--- config.mk ---
export PLATFORM = asap7
export DESIGN_NAME = cdc_handshake_tx
export DESIGN_NICKNAME = d
export VERILOG_FILES = /design/src/rtl/cdc_handshake_tx.sv
export SDC_FILE = /design/constraint.sdc
export NUM_CORES = 1
export LEC_CHECK = 0
export ABC_AREA = 1
export BUFFER_PORTS_ARGS = -buffer_cell BUFx2_ASAP7_75t_R
export CAP_MARGIN = 20
export CORE_MARGIN = 1
export CORE_UTILIZATION = 39
export CORNER = TC
export CTS_CLUSTER_DIAMETER = 15
export DETAILED_ROUTE_END_ITERATION = 8
export PLACE_DENSITY = 0.62
export SETUP_SLACK_MARGIN = 15.0
export SLEW_MARGIN = 10
export SYNTH_ARGS = -nofsm -noshare
export SYNTH_HDL_FRONTEND = slang
export SYNTH_SLANG_ARGS = --single-unit
--- constraint.sdc ---
# times in ps, capacitances in fF
create_clock -name clk -period 415 [get_ports clk]
set_input_delay 124.5 -clock clk [delete_from_list [all_inputs] [get_ports clk]]
set_output_delay 124.5 -clock clk [all_outputs]
set_load 5 [all_outputs]
--- src/rtl/cdc_handshake_tx.sv ---
// cdc_handshake_tx
//   Source-domain transmitter for a 4-phase req/ack clock-domain-crossing handshake.
//   A word accepted on send_valid/send_ready is registered onto data_out and held stable
//   while req_out is raised. The destination acknowledges on ack_in, which is
//   resynchronised here through SYNC_STAGES flops before the FSM looks at it. The
//   handshake completes once the synchronised ack has been seen high and then low
//   again, and done pulses for one enabled cycle.
//
//   Optional feature (macro CDC_HANDSHAKE_TX_TIMEOUT_EN): each handshake phase is
//   aborted after TIMEOUT_CYCLES enabled cycles, with a one-cycle pulse on timeout.
//   Without the macro no counter is built and timeout is tied low.
//
// Ports:
//   clk         clock
//   reset       synchronous, active-high reset (overrides en)
//   en          clock enable; when low all state, counters and sync stages hold
//   send_valid  source requests transfer of send_data
//   send_data   word to transfer
//   send_ready  block can accept a word this cycle
//   done        one-cycle pulse: handshake completed
//   req_out     registered request to the destination domain
//   data_out    registered data to the destination domain
//   ack_in      asynchronous acknowledge from the destination domain
//   busy        handshake in progress
//   timeout     one-cycle pulse: phase aborted (optional feature, else 0)

module cdc_handshake_tx #(
    parameter int unsigned WIDTH          = 8,
    parameter int unsigned SYNC_STAGES    = 3,    // legal 2..4
    parameter int unsigned TIMEOUT_CYCLES = 1023
) (
    input  logic             clk,
    input  logic             reset,
    input  logic             en,
    input  logic             send_valid,
    input  logic [WIDTH-1:0] send_data,
    output logic             send_ready,
    output logic             done,
    output logic             req_out,
    output logic [WIDTH-1:0] data_out,
    input  logic             ack_in,
    output logic             busy,
    output logic             timeout
);

    typedef enum logic [1:0] {
        StIdle  = 2'd0,
        StReqHi = 2'd1,
        StReqLo = 2'd2
    } state_e;

    state_e                 state;
    logic [SYNC_STAGES-1:0] ack_sync;
    logic                   ack_s;

    // ack_in feeds stage 0 directly; nothing combinational may sit in front of it.
    always_ff @(posedge clk) begin
        if (reset) begin
            ack_sync <= '0;
        end else if (en) begin
            ack_sync <= {ack_sync[SYNC_STAGES-2:0], ack_in};
        end
    end

    assign ack_s = ack_sync[SYNC_STAGES-1];

    // A new request must wait until the previous ack has been seen low, otherwise a
    // stale ack would complete the next handshake prematurely.
    assign send_ready = (state == StIdle) && !ack_s && !reset;
    assign busy       = (state != StIdle);

`ifdef CDC_HANDSHAKE_TX_TIMEOUT_EN
    localparam int unsigned    CntW    = $clog2(TIMEOUT_CYCLES + 1);
    // The counter is cleared on entry to a phase, so the phase has waited
    // TIMEOUT_CYCLES enabled cycles at the edge where it holds TIMEOUT_CYCLES-1.
    localparam logic [CntW-1:0] CntLast = CntW'(TIMEOUT_CYCLES - 1);

    logic [CntW-1:0] phase_cnt;
    logic            aborted;
    logic            timeout_q;
    logic            expired;

    assign expired = (phase_cnt == CntLast);
    assign timeout = timeout_q;
`else
    logic unused_timeout_cfg;

    assign unused_timeout_cfg = ^TIMEOUT_CYCLES;
    assign timeout            = 1'b0;
`endif

    always_ff @(posedge clk) begin
        if (reset) begin
            state    <= StIdle;
            req_out  <= 1'b0;
            data_out <= '0;
            done     <= 1'b0;
`ifdef CDC_HANDSHAKE_TX_TIMEOUT_EN
            phase_cnt <= '0;
            aborted   <= 1'b0;
            timeout_q <= 1'b0;
`endif
        end else if (en) begin
            done <= 1'b0;
`ifdef CDC_HANDSHAKE_TX_TIMEOUT_EN
            timeout_q <= 1'b0;
`endif
            case (state)
                StIdle: begin
                    if (send_valid && send_ready) begin
                        data_out <= send_data;
                        req_out  <= 1'b1;
                        state    <= StReqHi;
`ifdef CDC_HANDSHAKE_TX_TIMEOUT_EN
                        phase_cnt <= '0;
                        aborted   <= 1'b0;
`endif
                    end
                end

                StReqHi: begin
                    if (ack_s) begin
                        req_out <= 1'b0;
                        state   <= StReqLo;
`ifdef CDC_HANDSHAKE_TX_TIMEOUT_EN
                        phase_cnt <= '0;
`endif
                    end
`ifdef CDC_HANDSHAKE_TX_TIMEOUT_EN
                    else if (expired) begin
                        req_out   <= 1'b0;
                        timeout_q <= 1'b1;
                        aborted   <= 1'b1;
                        state     <= StReqLo;
                        phase_cnt <= '0;
                    end else begin
                        phase_cnt <= phase_cnt + 1'b1;
                    end
`endif
                end

                StReqLo: begin
`ifdef CDC_HANDSHAKE_TX_TIMEOUT_EN
                    // After an abort a late ack may still be in flight, so the low phase
                    // is sat out for a full timeout window and never reports done.
                    if (!ack_s && !aborted) begin
                        state     <= StIdle;
                        done      <= 1'b1;
                        phase_cnt <= '0;
                    end else if (expired) begin
                        state     <= StIdle;
                        timeout_q <= 1'b1;
                        aborted   <= 1'b0;
                        phase_cnt <= '0;
                    end else begin
                        phase_cnt <= phase_cnt + 1'b1;
                    end
`else
                    if (!ack_s) begin
                        state <= StIdle;
                        done  <= 1'b1;
                    end
`endif
                end

                default: begin
                    state   <= StIdle;
                    req_out <= 1'b0;
                end
            endcase
        end
    end

endmodule

-- Word level (Yosys, flattened, before mapping)
Index checks and enable logic that the tools add are counted.
- register bits after elaboration: 15
- input port bits: 13
- output and inout port bits: 13
- equal/unequal tests: 5
- multiplexer cells: 9
- bitwise operators: 1
- reductions and logical operators: 10
- operator list (operator ; number):
    AND reduction 4 bit ; 2
    2-to-1 mux 2 bit ; 3
    one-hot mux 2 bit (3 select lines) ; 1
    2-to-1 mux 1 bit ; 4
    inequality test 2 bit, second input constant ; 2
    logical AND 1 bit ; 3
    one-hot mux 1 bit (3 select lines) ; 1
    AND reduction 3 bit ; 1
    == test 2 x 1 -> 1 bit, second input constant ; 1
    == test 2 bit, second input constant ; 1
    zero test 1 bit ; 2
    zero test 2 bit ; 1
    inequality test 2 x 1 -> 1 bit, second input constant ; 1
    nonzero test 2 bit ; 1
    inverter 1 bit ; 1

-- Logic depth before layout (Yosys ltp)
Gate-level depths: netlist of the first run.
- depth after elaboration: 6
- gate-level depth with buffers: 6
- gate-level depth less buffers: 6

-- Least setup slack after synthesis of the first run
No wires, ideal clock.
- kind: input to output
- start: input reset
- end: output send_ready
- arrival: 178.2 ps
- required time: 290.5 ps
- slack: 112.3 ps
- cell stages on the path: 3
- cells stage by stage: INVx2 -> NAND2x2 -> NOR2x1
- longest elaborated chain between the ends: 2
- ends and longest elaborated chain (element ; RTL line ; RTL):
    start: declaration ; 33 ; input logic reset,
    zero test 1 bit ; 69 ; assign send_ready = (state == StIdle) && !ack_s && !reset;
    logical AND 1 bit ; 69 ;
    end: declaration ; 37 ; output logic send_ready,
No other way between the ends.

-- Worst setup path in the final report of the first run
Ends and elaborated chain as after synthesis.

==> results of run 1 <==
## power breakdown
part / leakage (nW) / total (W) / internal (W) / switching [W]
Clock: 0.273 / 0.0000231 / 0.00000981 / 0.0000133
Combinational: 8.12 / 0.0000217 / 0.00000739 / 0.0000143
Sequential: 3.34 / 0.0000464 / 0.0000449 / 0.00000149
## Yosys cell counts
master,instances
AND2x2,2
NAND2x2,2
NAND3x2,1
OA21x2,3
INVx1,15
AOI21x1,11
NOR3x2,1
NAND3x1,8
DFFHQNx1,15
BUFx2,4
OAI21x1,10
NAND2x1,5
TIELOx1,1
INVx2,2
AO21x1,3
NOR2x2,1
NOR2x1,5
OA211x2,1
## worst max-delay path: stages
cell	delay [ps]
BUFx2	16
INVx2	12
NAND2x2	18
NOR2x1	13
BUFx2	29
## layout by cell type (no fill, tap or decap), types with 2 or more instances in the layout
cell	instances
BUFx2	28
INVx1	15
DFFHQNx1	15
AOI21x1	11
OAI21x1	10
NAND3x1	8
NOR2x1	5
NAND2x1	5
AO21x1	3
OA21x2	3
NAND2x2	2
INVx2	2
AND2x2	2
BUFx3	2
## worst min path at each step
stage	end	start	depth (start not counted)	slack [ps]
after floorplan	ack_sync[2]	ack_sync[1]	1	50
after global placement	ack_sync[2]	ack_sync[1]	1	51
after detailed placement	ack_sync[2]	ack_sync[1]	1	52
after CTS	ack_sync[2]	ack_sync[1]	1	51
after global routing	ack_sync[2]	ack_sync[1]	1	52
final	ack_sync[2]	ack_sync[1]	1	51
## area by class of cell
| type | instances | share of cell area, % |
|---|---|---|
| inverter | 17 | 5.131 |
| sequential | 15 | 29.04 |
| clock buffer | 4 | 1.936 |
| timing repair buffer | 26 | 12.78 |
| tap | 40 | 7.744 |
| tie | 1 | 0.2904 |
| multi-input combinational | 53 | 43.08 |
## kinds of logic (layout without fill, tap and decap cells)
group | count (synthesis) | in the layout
other cells | 1 | 1
buf+inv | 21 | 47
flops | 15 | 15
compound gates | 28 | 28
simple gates | 25 | 25
## per-stage QoR
| stage | instance area (um2) | setup slack (ps) | hold WS [ps] | cells | power (W) |
|---|---|---|---|---|---|
| floorplan | 11.97 | 112.3 | 49.52 | 90 | 0.00006466 |
| global placement | 14.77 | 76.73 | 50.87 | 152 | 0.00007019 |
| detailed placement | 14.77 | 75.96 | 51.70 | 152 | 0.00007027 |
| CTS | 15.06 | 75.43 | 51.21 | 156 | 0.00009218 |
| global route | 15.06 | 71.09 | 52.50 | 156 | 0.00009478 |
| finish | 15.06 | 75.69 | 50.87 | 156 | 0.00009131 |
## state kept, by name, summed over array words and instances (netlist names)
| signal | flops |
|---|---|
| data_out | 8 |
| ack_sync | 3 |
| state | 2 |
| done | 1 |
| req_out | 1 |
## metal layers
metal | share of wire (%) | up-vias | wire length (um)
M3 | 48 | 37 | 92
M6 | 0 | 0 | 0
M2 | 37 | 379 | 72
M1 | - | 335 | -
M5 | 6.7 | 0 | 13
M7 | 0 | - | 0
M4 | 7.3 | 23 | 14
==> run metrics, run 1 <==
outcome=complete, no violations; Adder-Cell Fraction of Synth Area=0%; Tcrit/Tclk final=81.76%; startpoint types=input port; post-layout min period=339.3 ps; Final ANT Viol Nets=0; Rows=20; Final Slew Violations=0; final WL=193 um; Worst EP required=291 ps; Hold Crit Class=reg -> reg; I/O Pins=26; FF/Latch Area=4.374 um2; initial core utilization=40.24%; CTS Buffer Depth=2; 1st-pass router iterations=3; nets=130; Synth area leaders=DFFHQNx1, AOI21x1, NAND3x1; PD cells=6062 mW/mm2; H-tree Lvls=1; footprint of the multi-input gates=6.488 um2; cell count after synthesis=90; grt ovf=0; Final Wtd Congestion=0.4676; CTS buffer count=3; FF-to-FF setup slack=199 ps; Slew @ Worst Pin=134.5 ps; Worst Path Max Fanout=4; diode count=0; vias in the first global route=826; Yosys top cell area share=36.54%; FF-to-FF path depth=5; crit path from=reset; CP Capture Point=send_ready; Sink Count=15; GR Util M4=2.660%; die height=7.540 um; total track usage=4.584%; worst path arrival time=215 ps; Hold Buf Count CTS=0; Fill cells=183; skew final=2.909 ps; CTS root buf=BUFx2; simple-gate share of the synthesized area=28.01%; Max Freq=2947 MHz; Cell variety after synth=18; post-synthesis compound-gate area fraction=26.19%; Core ar.=29.74 um2; Die ar.=56.85 um2; Fin. Hold Viols=0; via count=774; Util after Layout=50.64%; register bit total from synthesis=15; Critical Path End Type=output port; Post-CTS Setup Bufs=0; largest family of logic cells by synthesized area=simple AND/OR/NAND/NOR gates; M2 GRT Util=8.949%; CP Class=in -> out; Ys Warns=1; post-route setup TNS=0 ps; xor/xnor cell area share of the yosys netlist=0%; first-pass GRT wire length=334 um; Area Growth Syn to Fin=25.82%; latest clock arrival within the worst-skew pair=43 ps; CTS tree=built; static leakage=11.73 nW; DR DRC count=0; sequential fraction of the synthesis area=36.54%; RSZ-0062 raised after global routing=false; Die Wd=7.540 um; largest net degree at the start of global routing=14; 1st-iter DRT viols=15; area leader, netlist=DFFHQNx1; Critical R2R Launch=ack_sync[2]; syn nets=103; WL/cell=1.237 um; I/O Buffers=24; GR Util M3=8.798%; Worst VDD drop=0.002849 V; syn_area_per_cell=0.1330 um2; R2R Path End=data_out[1]; Final Setup Violations=0; post-CTS sizing=0; clk slew on worst S/H paths=27 ps; dpl hpwl=152.2 um; GRT busiest layer=M2; share of cells above drive strength 1=37.07%; Max-slew headroom=57.96%; max cap viols=0; via/cell ratio=4.962; Post-Syn Area=11.97 um2
Note: power is estimated with default switching activity, not from simulation.
==> run 2: changes to the inputs <==
--- a/config.mk
+++ b/config.mk
@@ -13,7 +13,7 @@
 export CORNER = TC
 export CTS_CLUSTER_DIAMETER = 15
 export DETAILED_ROUTE_END_ITERATION = 8
-export PLACE_DENSITY = 0.62
+export PLACE_DENSITY = 0.65
 export SETUP_SLACK_MARGIN = 15.0
 export SLEW_MARGIN = 10
 export SYNTH_ARGS = -nofsm -noshare
==> constraint.sdc (replaced) <==
# times in ps, capacitances in fF
create_clock -name clk -period 310 [get_ports clk]
set_input_delay 93 -clock clk [delete_from_list [all_inputs] [get_ports clk]]
set_output_delay 93 -clock clk [all_outputs]
set_load 5 [all_outputs]
==> run 2 against run 1 <==
- combinational power is 37% higher
- sequential cell count stayed put
- critical path depth is 2 lower
- power is 47% higher
- worst setup slack worse by 53 ps
- die area stayed put
- largest power group unchanged
==> run metrics, run 2 (synthesized netlist as in run 1, its figures left out) <==
most common cell after layout, fill and taps aside=BUFx2; crit path from=state[0]; skew final=3.265 ps; I/O Buffers=24; Final Wtd Congestion=0.4681; DR DRC count=0; dpl hpwl=159.7 um; CTS root buf=BUFx2; first-pass GRT wire length=360 um; die height=7.540 um; Post-CTS Setup Bufs=0; Final Setup Violations=0; FF-to-FF path depth=5; most frequent cells in the layout=BUFx2, INVx1, DFFHQNx1; Max-slew headroom=57.87%; Area Growth Syn to Fin=28.38%; worst path arrival time=194 ps; Hold Path Stages=1; Die Wd=7.540 um; WL/cell=1.297 um; worst path cell trace=NAND2x2 -> NOR2x1 -> BUFx2; clk slew on worst S/H paths=29 ps; R2R Path End=data_out[1]; max FFs per register=8; 1st-iter DRT viols=21; Critical R2R Launch=ack_sync[2]; Fin. Hold Viols=0; vias in the first global route=904; via/cell ratio=5.095; initial core utilization=40.24%; Fill cells=179; FF/Latch Area=4.374 um2; Hold Crit Class=reg -> reg; CP Capture Point=send_ready; final WL=205 um; delay-heaviest family, CP=flip-flops; share of cells above drive strength 1=38.14%; CTS tree=built; Worst Path Max Fanout=4; Hold Buf Count CTS=0; Core ar.=29.74 um2; Sink Count=15; startpoint types=register; overall power=0.0001344 W; Die ar.=56.85 um2; PD cells=8744 mW/mm2; RSZ-0062 raised after global routing=false; top flop regs=data_out x8, ack_sync x3, state x2; grt ovf=0; Max Freq=3485 MHz; diode count=0; max cap viols=0; CP Buf/Inv Count=1; footprint of the multi-input gates=6.488 um2; CP Class=reg -> out; 1st-pass router iterations=2; via count=805; Final WS setup=23.06 ps; total track usage=4.898%; Slew @ Worst Pin=134.8 ps; Worst EP required=217 ps; Final ANT Viol Nets=0; largest net degree at the start of global routing=14; H-tree Lvls=1; static leakage=12.31 nW; Tcrit/Tclk final=92.56%; slowest stage delay, CP=71 ps; latest clock arrival within the worst-skew pair=44 ps; CTS buffer count=3; Rows=20; post-route setup TNS=0 ps; outcome=complete, no violations; Worst path depth=3; Slowest-stage cell, CP=DFFHQNx1; FF-to-FF setup slack=92 ps; DP Worst Slack=33.86 ps; Most flops, register=data_out; Worst VDD drop=0.005993 V; post-layout min period=286.9 ps; post-CTS sizing=0; Final Slew Violations=0; CTS Buffer Depth=2; Critical Path End Type=output port; nets=132; I/O Pins=26
==> run 2: metal layers <==
layer / vias to the layer above / GRT usage, % / routed length [um]
M7: - / 0 / 0
M6: 0 / 0 / 0
M5: 0 / 2.129 / 14
M4: 20 / 2.876 / 14
M3: 34 / 10.38 / 105
M2: 412 / 8.571 / 70
M1: 339 / - / -
==> run 2: cell type report <==
| class | count | share of cell area (%) |
|---|---|---|
| tie cells | 1 | 0.2846 |
| inverters | 17 | 5.028 |
| flip-flops and latches | 15 | 28.46 |
| clock buffers | 4 | 2.751 |
| well taps | 40 | 7.590 |
| multi-input cells | 53 | 42.22 |
| repair buffers | 28 | 13.66 |
==> run 2: worst reg2reg max path, delay by kind of cell (launching register included) <==
kind	cells	stage delay [ps]
flip-flops	1	73
AND/OR/NAND/NOR	2	65
AO/OA/AOI/OAI	2	35
buffers and inverters	1	32
==> run 2: metrics by stage <==
| stage | cell area, um2 | hold WS [ps] | util (%) | instances |
|---|---|---|---|---|
| after global placement | 14.77 | 50.35 | 49.66 | 152 |
| after global routing | 15.37 | 53.23 | 51.67 | 158 |
| final | 15.37 | 50.50 | 51.67 | 158 |
| after floorplan | 11.97 | 49.52 | - | 90 |
| after detailed placement | 14.77 | 51.16 | 49.66 | 152 |
| after CTS | 15.19 | 50.37 | 51.08 | 156 |
==> run 2: power by group <==
group,internal (W),switching [W],total [W]
combinational,0.0000103,0.0000195,0.0000298
clock,0.0000234,0.0000191,0.0000425
sequential,0.0000601,0.00000194,0.0000621
==> run 2: worst min-delay path by stage <==
stage,from,endpoint,slack [ps]
after floorplan,ack_sync[1],ack_sync[2],50
final,ack_sync[1],ack_sync[2],50
after global routing,ack_sync[1],ack_sync[2],53
after CTS,ack_sync[1],ack_sync[2],50
after detailed placement,ack_sync[1],ack_sync[2],51
after global placement,ack_sync[1],ack_sync[2],50
==> run 3: changes to the inputs <==
--- a/config.mk
+++ b/config.mk
@@ -14,6 +14,7 @@
 export CTS_CLUSTER_DIAMETER = 15
 export DETAILED_ROUTE_END_ITERATION = 8
 export PLACE_DENSITY = 0.65
+export RECOVER_POWER = 25
 export SETUP_SLACK_MARGIN = 15.0
 export SLEW_MARGIN = 10
 export SYNTH_ARGS = -nofsm -noshare
==> run 3 against run 2 <==
- hold slack stayed put
- die area stayed put
- critical path depth did not move
- worst setup slack stayed put
- power hardly changed
- sequential share of layout area about the same
- clock power hardly changed
- wire length did not move
- sequential power hardly changed
- sequential cell count did not move
- register-to-register slack barely moved
- first-iteration DRC count did not move
==> run metrics, run 3 (synthesized netlist as in run 1, its figures left out) <==
Worst Path Max Fanout=4; DR DRC count=0; dpl cell area=14.77 um2; initial core utilization=40.24%; Die Wd=7.540 um; grt ovf=0; H-tree Lvls=1; Worst EP required=217 ps; max cap viols=0; clk slew on worst S/H paths=29 ps; final WL=205 um; static leakage=12.26 nW; most frequent cells in the layout=BUFx2, INVx1, DFFHQNx1; Final ANT Viol Nets=0; M4 routed WL=14 um; WL/cell=1.297 um; post-route setup TNS=0 ps; die height=7.540 um; via/cell ratio=5.095; I/O Buffers=24; Worst VDD drop=0.005992 V; Final Slew Violations=0; Slew @ Worst Pin=134.8 ps; diode count=0; skew final=3.264 ps; CTS root buf=BUFx2; Sink Count=15; WL M3=105 um; Max-slew headroom=57.87%; worst path arrival time=194 ps; via count=805; Die ar.=56.85 um2; post-layout min period=286.9 ps; CTS Buffer Depth=2; vias in the first global route=904; share of cells above drive strength 1=38.14%; Rows=20; largest net degree at the start of global routing=14; max layer used=M5; post-CTS sizing=0; M2 wire length=70 um; Final Wtd Congestion=0.4681; 1st-iter DRT viols=21; Hold Crit Class=reg -> reg; latest clock arrival within the worst-skew pair=44 ps; Hold Buf Count CTS=0; RSZ-0062 raised after global routing=false; dpl hpwl=159.7 um; startpoint types=register; Fin. Hold Viols=0; 1st-pass router iterations=2; Final Setup Violations=0; Core ar.=29.74 um2; nets=132; CTS tree=built; most common cell after layout, fill and taps aside=BUFx2; max FFs per register=8; Max Freq=3485 MHz; first-pass GRT wire length=360 um; top flop regs=data_out x8, ack_sync x3, state x2; Most flops, register=data_out; Area Growth Syn to Fin=28.26%; Critical Path End Type=output port; total track usage=4.898%; outcome=complete, no violations; PD cells=8745 mW/mm2; Final Cell Area=15.35 um2; Tcrit/Tclk final=92.56%; CP Class=reg -> out; CTS buffer count=3; I/O Pins=26
[run 3: changes by cell type in the layout (fill, tap and decap cells not counted)]
cell,change
BUFx3,-1
BUFx2,+1
[run 3: worst paths after layout]
path / startpoint / to / slack (ps) / cells after the start
setup / recovery: state[0] / send_ready / 23 / 3
hold / removal: ack_sync[1] / ack_sync[2] / 50 / 1
setup reg to reg: ack_sync[2] / data_out[1] / 92 / 5
hold reg to reg: ack_sync[1] / ack_sync[2] / 50 / 1
[run 3: power by group]
part           leakage (nW)  internal [W]  switching (W)
registers              3.34     0.0000601     0.00000193
clock network         0.512     0.0000234      0.0000191
logic                  8.42     0.0000102      0.0000194
[run 3: routing by layer]
layer | up-vias | track usage (%)
M7 | - | 0
M6 | 0 | 0
M5 | 0 | 2.129
M4 | 20 | 2.876
M3 | 34 | 10.38
M2 | 412 | 8.571
M1 | 339 | -
[run 3: layout make-up]
type	instances	area [um2]
clock buffers	4	0.4228
tie cells	1	0.04374
fillers	179	14.39
well taps	40	1.166
inverters	17	0.7727
repair buffers	28	2.085
multi-input cells	53	6.488
flip-flops and latches	15	4.374
[run 3: metrics by stage]
stage	cells	total power (W)	hold slack (ps)	worst slack, ps	util (%)
after floorplan	90	0.00008656	49.52	70.29	-
after global placement	152	0.00009388	50.35	34.78	49.66
after detailed placement	152	0.00009410	51.16	33.86	49.66
after CTS	156	0.0001345	50.37	18.04	51.08
after global routing	158	0.0001377	53.23	15.76	51.62
final	158	0.0001343	50.50	23.06	51.62
[run 3: what timing repair did]
action / CTS / global route
setup buffers: 0 / 2
setup endpoints to repair: 0 / 1
hold endpoints to repair: 0 / 0
[run 3: critical path, cell delays in order, from the launching register on]
cell      delay, ps
DFFHQNx1         71
NAND2x2          32
NOR2x1           17
BUFx2            29
